--- config.mk ---
export PLATFORM = asap7
export DESIGN_NAME = usb_rx_crc16_check
export DESIGN_NICKNAME = d
export VERILOG_FILES = /design/src/rtl/usb_rx_crc16_check.sv
export SDC_FILE = /design/constraint.sdc
export NUM_CORES = 1
export LEC_CHECK = 0
export BUFFER_PORTS_ARGS = -buffer_cell BUFx2_ASAP7_75t_R
export CELL_PAD_IN_SITES_DETAIL_PLACEMENT = 1
export CELL_PAD_IN_SITES_GLOBAL_PLACEMENT = 1
export CORE_ASPECT_RATIO = 1.75
export CORE_UTILIZATION = 45
export CORNER = BC
export CTS_CLUSTER_DIAMETER = 20
export DETAILED_ROUTE_END_ITERATION = 10
export PLACE_DENSITY_LB_ADDON = 0.1
export SLEW_MARGIN = 20
export SYNTH_ARGS = -nofsm -noshare
export SYNTH_HDL_FRONTEND = slang
export SYNTH_SLANG_ARGS = --single-unit
--- constraint.sdc ---
# times in ps, capacitances in fF
create_clock -name clk -period 670 [get_ports clk]
set_clock_uncertainty 5 [all_clocks]
set_input_delay 67 -clock clk [delete_from_list [all_inputs] [get_ports clk]]
set_output_delay 67 -clock clk [all_outputs]
set_load 1 [all_outputs]
--- src/rtl/usb_rx_crc16_check.sv ---
// USB receive-side DATA packet CRC16 checker.
// Runs the USB CRC16 over the whole data field (payload plus the two CRC
// bytes), forwards only the payload using a two-byte holding pipeline, and
// reports the packet status with a one-cycle done pulse.
module usb_rx_crc16_check #(
  parameter logic [15:0] RESIDUE = 16'h800D,
  parameter int unsigned MAX_LEN = 1024
) (
  input  logic        clk,
  input  logic        rst_n,
  input  logic        sop_i,
  input  logic [7:0]  data_i,
  input  logic        valid_i,
  input  logic        eop_i,
  input  logic        abort_i,
  output logic [7:0]  out_data_o,
  output logic        out_valid_o,
  output logic        done_o,
  output logic        crc_ok_o,
  output logic        err_short_o,
  output logic        err_len_o,
  output logic        err_abort_o,
  output logic [10:0] len_o,
  output logic        busy_o
);

  localparam logic [11:0] MAX_LEN_W = 12'(MAX_LEN);

  typedef enum logic [1:0] {IDLE, HOLD0, HOLD1, STREAM} state_t;

  state_t      state_q;
  logic [15:0] crc_q;
  logic [11:0] cnt_q;
  logic        len_err_q;
  logic [7:0]  slot_a_q;
  logic [7:0]  slot_b_q;

  logic [7:0]  out_data_q;
  logic        out_valid_q;
  logic        done_q;
  logic        crc_ok_q;
  logic        err_short_q;
  logic        err_len_q;
  logic        err_abort_q;
  logic [10:0] len_q;
  logic        busy_q;

  logic [15:0] crc_d;
  logic [15:0] crc_sop_d;
  logic [11:0] cnt_d;
  logic [11:0] pay_d;
  logic [11:0] pay_cur;
  logic        len_err_d;

  // One byte of CRC16 (poly 0x8005), data bit 0 shifted in first.
  function automatic logic [15:0] crc_step(input logic [15:0] c, input logic [7:0] d);
    logic [15:0] r;
    r = c;
    for (int k = 0; k < 8; k++) begin
      if (r[15] ^ d[k]) r = {r[14:0], 1'b0} ^ 16'h8005;
      else              r = {r[14:0], 1'b0};
    end
    return r;
  endfunction

  // Payload counts wider than the length port are clamped rather than wrapped.
  function automatic logic [10:0] len_sat(input logic [11:0] p);
    return (p > 12'd2047) ? 11'h7FF : p[10:0];
  endfunction

  // Next CRC, byte count and sticky length error if the current byte is accepted.
  always_comb begin
    crc_d     = crc_step(crc_q, data_i);
    crc_sop_d = crc_step(16'hFFFF, data_i);
    cnt_d     = (cnt_q == 12'hFFF) ? cnt_q : cnt_q + 12'd1;
    pay_d     = (cnt_d >= 12'd2) ? cnt_d - 12'd2 : 12'd0;
    pay_cur   = (cnt_q >= 12'd2) ? cnt_q - 12'd2 : 12'd0;
    len_err_d = len_err_q | (pay_d > MAX_LEN_W);
  end

  // Packet FSM, holding pipeline and registered status outputs.
  always_ff @(posedge clk or negedge rst_n) begin
    if (!rst_n) begin
      state_q     <= IDLE;
      crc_q       <= 16'hFFFF;
      cnt_q       <= 12'd0;
      len_err_q   <= 1'b0;
      slot_a_q    <= 8'd0;
      slot_b_q    <= 8'd0;
      out_data_q  <= 8'd0;
      out_valid_q <= 1'b0;
      done_q      <= 1'b0;
      crc_ok_q    <= 1'b0;
      err_short_q <= 1'b0;
      err_len_q   <= 1'b0;
      err_abort_q <= 1'b0;
      len_q       <= 11'd0;
      busy_q      <= 1'b0;
    end else begin
      done_q      <= 1'b0;
      out_valid_q <= 1'b0;
      if (state_q == IDLE) begin
        if (valid_i && sop_i) begin
          crc_q     <= crc_sop_d;
          slot_a_q  <= data_i;
          cnt_q     <= 12'd1;
          len_err_q <= 1'b0;
          if (eop_i) begin
            // Single-byte packet: cannot even hold a CRC.
            done_q      <= 1'b1;
            crc_ok_q    <= 1'b0;
            err_short_q <= 1'b1;
            err_len_q   <= 1'b0;
            err_abort_q <= 1'b0;
            len_q       <= 11'd0;
          end else begin
            state_q <= HOLD1;
            busy_q  <= 1'b1;
          end
        end
      end else if (abort_i || (valid_i && sop_i)) begin
        // Abort, or a new sop without the old eop: close the old packet as aborted.
        done_q      <= 1'b1;
        crc_ok_q    <= 1'b0;
        err_short_q <= 1'b0;
        err_len_q   <= len_err_q;
        err_abort_q <= 1'b1;
        len_q       <= len_sat(pay_cur);
        if (!abort_i && !eop_i) begin
          // Restart on the new sop byte in the same cycle.
          crc_q     <= crc_sop_d;
          slot_a_q  <= data_i;
          cnt_q     <= 12'd1;
          len_err_q <= 1'b0;
          state_q   <= HOLD1;
        end else begin
          // A single-byte packet overlapping the restart is dropped with the old one.
          state_q <= IDLE;
          busy_q  <= 1'b0;
        end
      end else if (valid_i) begin
        crc_q     <= crc_d;
        cnt_q     <= cnt_d;
        len_err_q <= len_err_d;
        case (state_q)
          HOLD0: begin
            slot_a_q <= data_i;
            state_q  <= HOLD1;
          end
          HOLD1: begin
            slot_b_q <= data_i;
            state_q  <= STREAM;
          end
          default: begin
            out_data_q  <= slot_a_q;
            out_valid_q <= 1'b1;
            slot_a_q    <= slot_b_q;
            slot_b_q    <= data_i;
          end
        endcase
        if (eop_i) begin
          state_q     <= IDLE;
          busy_q      <= 1'b0;
          done_q      <= 1'b1;
          err_short_q <= (cnt_d < 12'd2);
          crc_ok_q    <= (crc_d == RESIDUE) && !len_err_d && (cnt_d >= 12'd2);
          err_len_q   <= len_err_d;
          err_abort_q <= 1'b0;
          len_q       <= (cnt_d < 12'd2) ? 11'd0 : len_sat(pay_d);
        end
      end
    end
  end

  assign out_data_o  = out_data_q;
  assign out_valid_o = out_valid_q;
  assign done_o      = done_q;
  assign crc_ok_o    = crc_ok_q;
  assign err_short_o = err_short_q;
  assign err_len_o   = err_len_q;
  assign err_abort_o = err_abort_q;
  assign len_o       = len_q;
  assign busy_o      = busy_q;

endmodule

Word level (Yosys, flattened, before mapping)
Index checks and enable logic that the tools add are counted.

Memory bits (read-only): 0. Register bits: 73. Bits in writable memories: 0. Memories kept: 0. Output and inout port bits: 26. Logic and storage cells: 184. Latch bits: 0.

Shifts and indexed selects: 0. Equal/unequal tests: 10. Multiplexer cells: 93. $mul: 0. Magnitude comparators: 6. $add $sub $neg: 3. Reduce and logical (&&, ||, !) cells: 22. Div/mod/pow operators: 0. Bitwise operators: 35.

Operators by type and width (count): 2-to-1 mux 16 bit (21); 2-to-1 mux 11 bit (9); 2-to-1 mux 12 bit (8); inverter 3 bit (15); 2-to-1 mux 1 bit (41); 2-to-1 mux 8 bit (5); > comparator 12 x 11 -> 1 bit (second input constant) (3); >= comparator 12 x 2 -> 1 bit (second input constant) (2); subtractor 12 x 2 -> 12 bit (second input constant) (2); AND reduction 4 bit (5); == test 16 bit (second input constant) (1); case mux 8 bit (2 select lines) (1); XOR 1 bit (15); 2-to-1 mux 2 bit (7); adder 12 x 1 -> 12 bit (second input constant) (1); == test 12 bit (second input constant) (1); less-than comparator 12 x 2 -> 1 bit (second input constant) (1); inequality test 3 bit (second input constant) (2); nonzero test 3 bit (2); AND reduction 5 bit (1); nonzero test 5 bit (1); logical AND 1 bit (4); inequality test 2 bit (second input constant) (2); inverter 1 bit (4); 13 further kinds (15).

Longest topological paths before layout
Gate-level depths: netlist of the first run.

Depth in word-level cells: 23. Depth in mapped cells: 9. Depth with buffers taken out: 8.

Worst setup path before layout of the first run
OpenSTA, ideal clock, no wires.

Kind: input to register. From: input port data_i[5]. To: register crc_ok_q, in the netlist crc_ok_o. Stages on the path: 8. Arrival time: 249.5 ps. Setup slack: 400.7 ps. Required time: 650.2 ps. Path through: BUFx2 -> XNOR2x2 -> XNOR2x2 -> XNOR2x2 -> AND5x1 -> AND5x1 -> AND4x1 -> AO21x1.

Cells in the longest elaborated chain, start to end: 13. Elaborated cells between the ends (all ways): 14. Those cells by class: 1 x eq/ne; 7 x mux; 4 x bitwise; 2 x reduce/logical.

Ends and longest elaborated chain: start: declaration (line 12) `input logic [7:0] data_i,`; XOR 1 bit (*) (line 60) `if (r[15] ^ d[k]) r = {r[14:0], 1'b0} ^ 16'h8005;`; 2-to-1 mux 16 bit (*) (line 60); XOR 1 bit (line 60); 2-to-1 mux 16 bit (*) (line 60); XOR 1 bit (line 60); 2-to-1 mux 16 bit (*) (line 60); == test 16 bit (*) (line 166) `crc_ok_q <= (crc_d == RESIDUE) && !len_err_d && (cnt_d >= 12'd2);`; logical AND 1 bit (*) (2 in a row) (line 166); 2-to-1 mux 1 bit (*) (line 161) `if (eop_i) begin`; 2-to-1 mux 1 bit (*) (line 141) `end else if (valid_i) begin`; 2-to-1 mux 1 bit (*) (line 121) `end else if (abort_i || (valid_i && sop_i)) begin`; 2-to-1 mux 1 bit (*) (line 102) `if (state_q == IDLE) begin`; end signal: assignment (line 166); end: declaration (line 41) `logic crc_ok_q;`.

Every way passes the cells marked *; elsewhere a longest branch is shown, timed or not. The select of a mux whose other input is x is not followed. A chain may end at the register's enable or synchronous reset.

Worst setup path after layout of the first run
From: register cnt_q[1]. To: register len_q[7], in the netlist len_o[7].

Cells in the longest elaborated chain, start to end: 11. Elaborated cells between the ends (all ways): 19. Those cells by class: 3 x add/sub; 5 x order compare; 1 x eq/ne; 10 x mux.

Ends and longest elaborated chain: start: declaration (line 33) `logic [11:0] cnt_q;`; start signal: assignment (line 143) `cnt_q <= cnt_d;`; adder 12 x 1 -> 12 bit / == test 12 bit (equally long branches) (line 75) `cnt_d = (cnt_q == 12'hFFF) ? cnt_q : cnt_q + 12'd1;`; 2-to-1 mux 12 bit (line 75); subtractor 12 x 2 -> 12 bit / >= comparator 12 x 2 -> 1 bit (equally long branches) (line 76) `pay_d = (cnt_d >= 12'd2) ? cnt_d - 12'd2 : 12'd0;`; 2-to-1 mux 12 bit (line 76); > comparator 12 x 11 -> 1 bit (line 68) `return (p > 12'd2047) ? 11'h7FF : p[10:0];`; 2-to-1 mux 11 bit (line 68); 2-to-1 mux 11 bit (line 169) `len_q <= (cnt_d < 12'd2) ? 11'd0 : len_sat(pay_d);`; 2-to-1 mux 11 bit (line 161); 2-to-1 mux 11 bit (line 141); 2-to-1 mux 11 bit (*) (line 121); 2-to-1 mux 11 bit (*) (line 102); end signal: assignment (line 128) `len_q <= len_sat(pay_cur);`; end signal: assignment (line 169); end: declaration (line 45) `logic [10:0] len_q;`.

Marks and branches as above.

==> impl_metrics.toml, run 1 <==
[synth]
async_reset_ff_share_pct = 100.0
yosysMostFrequentCell = "DFFASRHQNx1"
synth_top_area_share_pct = 39.26
seq_area_frac_synth_pct = 39.26
synth_area_leaders = "DFFASRHQNx1 (39%), XNOR2x2 (11%), AO21x1 (6.1%)"
yosysUniqueCellTypes = 45
syn_avg_cell_area_um2 = 0.1441
ys_top_cells_by_count = "DFFASRHQNx1 (73), XNOR2x2 (50), AO21x1 (49)"
synth_top_area_cell = "DFFASRHQNx1"
synthCells = 489
yosysWarnings = 1
ys.flop_type = "DFFASRHQNx1"
synth_seq_cells = 73
syn_area_um2 = 70.48

[drt]
wirelength_um = 1625
drt_iter0_drc = 140
avgRoutedWirePerCell_um = 2.289
ant_nets = 0
drt_first_pass_iters = 3
drc = 0
dr_total_vias = 4744
routed_via_density = 6.682

[layout]
regArea_um2 = 27.67
finalNonFillerCells = 710
drive_gt1_share_pct = 35.54
fin_area_um2 = 79.42
areaGrowthSynthToFinish_pct = 12.68
multi_input_comb_area_um2 = 38.04
fin_nets = 597
diodes = 0
fin_util_pct = 51.32
fillers = 1063

[placement]
placed_area_um2 = 77.67
pre_cts_slack_ps = 363.6
io_buffer_count = 39
dp_cells = 694
post-dp-hpwl_um = 1272
place_congestion = 0.5694

[global_routing]
grt_pass1_vias = 4720
grt_use_total_pct = 9.482
grt_first_pass_wirelength_um = 2510
grt.overflow.total = 0
grt_max_degree = 57

[pwr]
ir_drop_uv = 2397
pwr-share-comb_pct = 46.2
switchingPower_mw = 0.2462
sw_frac_of_total_pct = 35.52
p_leak_nw = 43.02
clkPwrFrac_pct = 17.1
power_density_nw_per_um2 = 8729
power_mw = 0.6932
p_int_mw = 0.4469
pwr-share-seq_pct = 36.7

[sta]
fin_ws_ps = 357.7
maxSlewHeadroom_pct = 40.20
finalCriticalPeriod_ps = 312.3
hold_slack_ps = 21.98
hold_viol_final = 0
period_share_pct = 46.61
setup_violations = 0
fmax_mhz = 3202
rsz0062_at_grt = "false"
tightest_slew_ps = 191.3
drv_slew = 0
timing.setup.tns_ps = 0

[setup_path]
critPathSlowestCell = "DFFASRHQNx1"
path_max_fanout = 17
worst-path-buf-inv = 0
critPathMaxStageDelay_ps = 80
cp_cell_sequence = "OR4x2 -> OR3x1 -> OA21x2 -> AND5x1 -> NAND2x1 -> AO21x1 -> OA33x2"
end_kind = "flop"
arrival_ps = 343
crit_type = "flop to flop"
critPathLaunchType = "flop"
path_delay_family = "simple AND/OR/NAND/NOR gates"
critPathRequiredTime_ps = 701

[clocking]
cts_resized = 0
root_buffer = "BUFx4"
htree_num_levels = 3
cts_tree = "built"
ctsHoldBuffers = 0
clockBufferDepth = 2
numCtsBuffers = 9
cts_setup_buffers = 0
cts.clk_slew.worst_paths_ps = 18
clock_sinks = 73
insertion_delay_ps = 49

[outcome]
status = "finished clean"

[die]
ioPinCount = 40
initial_core_util_pct = 45.54
die_area_um2 = 212.6
die_h_um = 18.56
core-area_um2 = 154.8
die_w_um = 11.46
row_count = 61

[job]
drv_cap = 0

[worst_hold_path]
min_path_type = "input port to asynchronous set/reset pin"
state kept, by name, summed over array words and instances, names as in the netlist:
signal / cells
cnt_q: 12
err_abort_o: 1
crc_ok_o: 1
busy_o: 1
crc_q: 16
len_o: 11
out_data_o: 8
slot_b_q: 8
err_len_o: 1
slot_a_q: 8
err_short_o: 1
len_err_q: 1
state_q: 2
out_valid_o: 1
done_o: 1
metal layers:
metal  track usage [%]  vias up  routed length (um)  part of all wire, %
M5               3.121        0                  46                  2.8
M7                   0        -                   0                    0
M3               24.79      160                1027                   63
M2               15.78     2742                 491                   30
M4               1.483       45                  59                  3.6
M6                   0        0                   0                    0
M1                   -     1797                   -                    -
layout by cell type (no fill, tap or decap), types with 2 or more instances in the layout:
cell | Yosys | routed
AND5x1 | 6 | 6
OR4x2 | 2 | 2
BUFx4 | 0 | 9
AND2x2 | 23 | 23
AOI22x1 | 6 | 6
AND4x1 | 6 | 6
INVx4 | 0 | 2
XNOR2x2 | 50 | 50
BUFx2 | 20 | 41
AO221x1 | 6 | 6
DFFASRHQNx1 | 73 | 73
TIEHIx1 | 1 | 73
OAI21x1 | 8 | 8
XOR2x2 | 8 | 8
AND3x2 | 2 | 2
OR4x1 | 6 | 6
NOR2x1 | 25 | 25
AND3x1 | 11 | 11
OA33x2 | 4 | 4
OR2x2 | 5 | 5
OR3x1 | 8 | 8
OA211x2 | 19 | 19
INVx1 | 46 | 46
OAI22x1 | 5 | 5
AO32x1 | 3 | 3
AO21x1 | 49 | 49
NAND2x1 | 27 | 27
AOI21x1 | 17 | 17
OA21x2 | 29 | 29
final cells by class:
class,count,share of cell area [%]
clock buffer,13,1.854
clock inverter,3,0.3488
inverter,47,2.607
multi-input combinational,338,47.90
sequential,73,34.84
tap,122,4.480
tie,73,4.021
timing repair buffer,41,3.947
worst paths after layout:
| check | start | cells past startpoint | slack, ps | end |
|---|---|---|---|---|
| setup / recovery | cnt_q[1] | 7 | 358 | len_o[7] |
| hold / removal | rst_n | 1 | 22 | cnt_q[0] |
| setup reg to reg | cnt_q[1] | 7 | 358 | len_o[7] |
| max in group asynchronous | rst_n | 2 | 525 | crc_q[9] |
| min in group clk | data_i[3] | 2 | 32 | slot_b_q[3] |
| hold reg to reg | err_short_o | 1 | 34 | err_short_o |
power by group through the flow:
stage                     combinational (mW)  clock [mW]  sequential (mW)
after floorplan                        0.274           0            0.247
after global placement                 0.317           0            0.257
after detailed placement               0.321           0            0.259
after CTS                              0.322       0.120            0.255
after global routing                   0.334       0.124            0.257
final                                  0.321       0.119            0.254
worst reg2reg max path, stage by stage, from the launching register on:
cell and delay, ps:
DFFASRHQNx1 80, OR4x2 51, OR3x1 40, OA21x2 29, AND5x1 23, NAND2x1 22, AO21x1 26, OA33x2 24
kinds of logic after synthesis:
logic type	Yosys count	share of synthesized area, %
compound gates	150	23.44
xor+xnor	58	13.20
buf+inv	77	6.703
flops	73	39.26
other cells	1	0.06206
simple gates	130	17.34
Note: power is estimated with default switching activity, not from simulation.
==> run 2: changes to the inputs <==
ABC_AREA = 1   (was default)
clock period = 320 ps   (was 670 ps; I/O delays follow)
==> run 2 against run 1 <==
Compared with the run above:
- via count increased by 3.2%
- sequential power is 140% higher
- count of clock-buffer cells in the layout fell by 2
- sequential cell count unchanged
- synthesized cell count up 11%
- critical endpoint is now len_o[0]
==> impl_metrics.toml, run 2 <==
[sta]
fmax_mhz = 3355
maxSlewHeadroom_pct = 46.93
fin_ws_ps = 21.94
drv_slew = 0
setup_violations = 0
hold_slack_ps = 2.843
hold_viol_final = 0
tightest_slew_ps = 169.8
rsz0062_at_grt = "false"
period_share_pct = 93.14
finalCriticalPeriod_ps = 298.1
timing.setup.tns_ps = 0

[clocking]
cts_tree = "built"
clock_sinks = 73
clockBufferDepth = 2
htree_num_levels = 3
numCtsBuffers = 9
cts.clk_slew.worst_paths_ps = 19
cts_resized = 0
insertion_delay_ps = 49
root_buffer = "BUFx4"

[die]
initial_core_util_pct = 45.99
row_count = 62
die_area_um2 = 222.8
die_w_um = 11.72
core-area_um2 = 161.8
ioPinCount = 40
die_h_um = 19.01

[synth]
synthCells = 541
async_reset_ff_share_pct = 100.0
seq_area_frac_synth_pct = 37.19
ys_top_cells_by_count = "DFFASRHQNx1 (73), INVx1 (72), NOR2x1 (57)"
synth_fa_ha_area_share_pct = 0
synth_area_leaders = "DFFASRHQNx1 (37%), XOR2x2 (6.9%), NOR2x1 (6.7%)"
synthSimpleGateAreaFrac_pct = 22.06
synth_comb_area_leader = "compound AO/OA/AOI/OAI gates"
synth_top_area_cell = "DFFASRHQNx1"
synth_compound_area_share_pct = 22.98
yosysWarnings = 1
yosysUniqueCellTypes = 34
synth_top_area_share_pct = 37.19
syn_area_um2 = 74.42
syn_avg_cell_area_um2 = 0.1376
synth_xor_area_share_pct = 10.34
synth_seq_cells = 73
ys.flop_type = "DFFASRHQNx1"
yosysMostFrequentCell = "DFFASRHQNx1"

[placement]
place_congestion = 0.5757
io_buffer_count = 39
post-dp-hpwl_um = 1323
placed_area_um2 = 83.16
pre_cts_slack_ps = 27.39

[outcome]
status = "finished clean"

[setup_path]
path_delay_family = "simple AND/OR/NAND/NOR gates"
worst-path-buf-inv = 0
crit_type = "flop to flop"
end_kind = "flop"
critPathRequiredTime_ps = 350
critPathLaunchType = "flop"
r2r_setup_slack_ps = 22
cp_cell_sequence = "NOR2x1 -> NAND2x2 -> NOR2x2 -> NAND2x2 -> NAND2x1 -> NOR2x2 -> NAND3x2 -> NOR3x1 -> NOR2x2 -> OAI21x1 -> AOI21x1"
critPathMostFrequentCell = "NOR2x2"
critPathMaxStageDelay_ps = 59
arrival_ps = 328
critPathSlowestCell = "DFFASRHQNx1"
endpoint = "len_o[0]"
path_max_fanout = 9
r2r-start = "cnt_q[4]"
cp_num_cells = 11
r2r_end = "len_o[0]"
rr_worst_depth = 11
cp-startpoint = "cnt_q[4]"

[layout]
fin_area_um2 = 85.44
layout_common_cells = "DFFASRHQNx1 (73), TIEHIx1 (73), INVx1 (72)"
diodes = 0
largest_reg_flops = 16
areaGrowthSynthToFinish_pct = 14.81
fin_nets = 674
fin_util_pct = 52.80
top_register = "crc_q"
drive_gt1_share_pct = 29.32

[drt]
wirelength_um = 1671
avgRoutedWirePerCell_um = 2.118
dr_total_vias = 4896
drc = 0
ant_nets = 0
drt_iter0_drc = 57
drt_first_pass_iters = 3
routed_via_density = 6.205

[pwr]
ir_drop_uv = 8041
p_leak_nw = 44.27
power_density_nw_per_um2 = 26300

[worst_hold_path]
worstHoldStart = "data_i[2]"
min_path_type = "input port to flop"

[global_routing]
grt_first_pass_wirelength_um = 2656
grt_pass1_vias = 5054
grt.overflow.total = 0
grt_max_degree = 40
grt_use_total_pct = 9.580

[job]
drv_cap = 0
## run 2: how the worst min path moves through the flow
stage / end / slack [ps] / depth (start not counted)
floorplan: crc_q[0] / 1 / 0
global placement: crc_q[7] / 33 / 1
detailed placement: crc_q[7] / 33 / 1
CTS: slot_b_q[2] / 1 / 2
global route: slot_b_q[2] / 0.9 / 2
finish: slot_b_q[2] / 3 / 2
## run 2: per-layer routing
metal  routed length (um)  vias to the layer above  share of wire, %  track usage (%)
M7                      0                        -                 0                0
M6                      0                        0                 0                0
M5                     50                        0               3.0            2.916
M4                     54                       41               3.2            1.719
M3                   1054                      125                63            24.59
M2                    511                     2823                31            16.18
M1                      -                     1907                 -                -
## run 2: cell type report
type	count	area (um2)
clock inverter	5	0.4374
fill	1153	76.37
multi-input combinational	368	41.22
timing repair buffer	59	4.549
inverter	76	3.426
tap	124	3.616
tie	73	3.193
sequential	73	27.67
clock buffer	11	1.327
## run 2: kinds of logic after synthesis
kind of cell	after synthesis
compound gates	153
buf+inv	99
flops	73
other cells	1
simple gates	167
xor+xnor	48
## run 2: through the flow
stage          power (mW)  std cells
2_1_floorplan       1.795        613
3_3_place_gp        1.994        766
3_5_place_dp        2.011        766
4_1_cts             2.260        789
5_1_grt             2.333        789
6_report            2.247        789
## run 2: where the power goes
part | switching, mW | internal (mW) | leakage (nW)
Clock | 0.135 | 0.112 | 1.39
Combinational | 0.748 | 0.638 | 34.7
Sequential | 0.0994 | 0.515 | 8.21
Total | 0.982 | 1.26 | 44.3
## run 2: repair_timing
item | 4_1_cts | 5_1_grt
hold buffers | 7 | 0
endpoints found under the hold margin | 7 | 0
setup buffers | 0 | 0
endpoints found under the setup margin | 0 | 0
==> run 3: changes to the inputs <==
MAX_ROUTING_LAYER = M5   (was default)
==> run 3 against run 2 <==
Compared with the run above:
- worst hold slack improved by 0.91 ps
- cell count increased by 0.13%
- combinational power about the same
- cell area increased by 0.14%
- routed wire length decreased by 0.54%
- clock power increased by 2%
- non-clock buffer count increased by 1
- setup slack improved by 1.2 ps
- sequential power about the same
- power increased by 0.28%
- fmax increased by 0.39%
- critical endpoint is now len_o[1]
- highest routed layer unchanged
==> impl_metrics.toml, run 3 (synthesized netlist as in run 2, its figures left out) <==
[global_routing]
grt_use_total_pct = 12.43
grt.overflow.total = 0
grt_first_pass_wirelength_um = 2640
grt_max_degree = 40
grt_pass1_vias = 5010

[sta]
maxSlewHeadroom_pct = 46.09
period_share_pct = 92.78
hold_slack_ps = 3.754
finalCriticalPeriod_ps = 296.9
fmax_mhz = 3368
tightest_slew_ps = 172.5
rsz0062_at_grt = "false"
drv_slew = 0
hold_viol_final = 0
setup_violations = 0
timing.setup.tns_ps = 0

[die]
die_area_um2 = 222.8
core-area_um2 = 161.8
die_w_um = 11.72
die_h_um = 19.01
initial_core_util_pct = 45.99
ioPinCount = 40
row_count = 62

[pwr]
power_density_nw_per_um2 = 26340
p_leak_nw = 44.39
pwr-share-seq_pct = 27.2
p_int_mw = 1.278
switchingPower_mw = 0.9752
sw_frac_of_total_pct = 43.28
pwr-share-comb_pct = 61.6
ir_drop_uv = 8127
clkPwrFrac_pct = 11.2

[worst_hold_path]
holdPathStages = 2
min_path_type = "input port to flop"

[layout]
layout_common_cells = "DFFASRHQNx1 (73), TIEHIx1 (73), INVx1 (72)"
finalNonFillerCells = 790
fin_util_pct = 52.87
fin_nets = 675
areaGrowthSynthToFinish_pct = 14.97
top_register = "crc_q"
drive_gt1_share_pct = 29.43
fin_area_um2 = 85.56
diodes = 0
largest_reg_flops = 16

[drt]
avgRoutedWirePerCell_um = 2.104
dr_total_vias = 4942
ant_nets = 0
routed_via_density = 6.256
drt_first_pass_iters = 4
wirelength_um = 1662
drc = 0
drt_iter0_drc = 84

[setup_path]
r2r_setup_slack_ps = 23
crit_type = "flop to flop"
path_max_fanout = 9
critPathLaunchType = "flop"
arrival_ps = 326
rr_worst_depth = 11
end_kind = "flop"
critPathRequiredTime_ps = 349

[clocking]
cts_setup_buffers = 0
clockBufferDepth = 2
clock_sinks = 73
insertion_delay_ps = 48
root_buffer = "BUFx4"
numCtsBuffers = 9
cts_resized = 0
cts_tree = "built"
htree_num_levels = 3
cts.clk_slew.worst_paths_ps = 18

[job]
drv_cap = 0

[placement]
place_congestion = 0.5950
dp_cells = 767
io_buffer_count = 39
placed_area_um2 = 83.25
post-dp-hpwl_um = 1331

[outcome]
status = "finished clean"
[run 3: changes by cell type in the layout (fill, tap and decap cells not counted)]
cell / previous run / this run
BUFx12: 1 / 2
BUFx2: 46 / 48
BUFx3: 12 / 13
BUFx8: 1 / 0
INVx3: 2 / 1
INVx5: 3 / 2
[run 3: worst max-delay path, stage by stage, from the launching register on]
cell and delay [ps]:
DFFASRHQNx1 59, NOR2x1 22, NAND2x2 13, NOR2x2 18
NAND2x2 21, NAND2x1 23, NOR2x2 17, NAND3x2 21
NOR3x1 23, NOR2x2 29, OAI21x1 15, AOI21x1 10
[run 3: final timing paths]
kind,start,to
min reg2reg,crc_q[7],crc_q[7]
max,cnt_q[4],len_o[1]
min,data_i[2],slot_b_q[2]
min in group asynchronous,rst_n,cnt_q[8]
max in group asynchronous,rst_n,out_data_o[7]
max reg2reg,cnt_q[4],len_o[1]
[run 3: what timing repair did]
item | in CTS | in global routing
endpoints found under the setup margin | 0 | 0
hold buffers | 7 | 0
hold endpoints to repair | 7 | 0
[run 3: final cells by class]
class,count,area (um2)
Inverter,76,3.426
Fill cell,1157,76.25
Timing Repair Buffer,60,4.636
Tie cell,73,3.193
Multi-Input combinational cell,368,41.22
Sequential cell,73,27.67
Clock buffer,13,1.531
Clock inverter,3,0.2624
Tap cell,124,3.616
[run 3: stage by stage]
step,worst slack [ps],total power [mW]
2_1_floorplan,48.83,1.795
3_3_place_gp,34.36,1.997
3_5_place_dp,28.36,2.013
4_1_cts,25.29,2.266
5_1_grt,14.02,2.338
6_report,23.10,2.253
[run 3: power groups by stage]
stage | sequential [mW] | clock [mW] | combinational [mW]
2_1_floorplan | 0.606 | 0 | 1.19
4_1_cts | 0.615 | 0.255 | 1.40
6_report | 0.613 | 0.253 | 1.39
3_5_place_dp | 0.624 | 0 | 1.39
5_1_grt | 0.621 | 0.266 | 1.45
3_3_place_gp | 0.620 | 0 | 1.38
[run 3: metal layers]
metal,up-vias,GRT usage [%],routed length (um),share of wire [%]
M5,0,2.662,36,2.2
M1,1909,-,-,-
M4,35,1.375,52,3.1
M2,2850,16.19,509,31
M3,148,24.83,1063,64
M6,0,-,0,0
M7,-,-,0,0
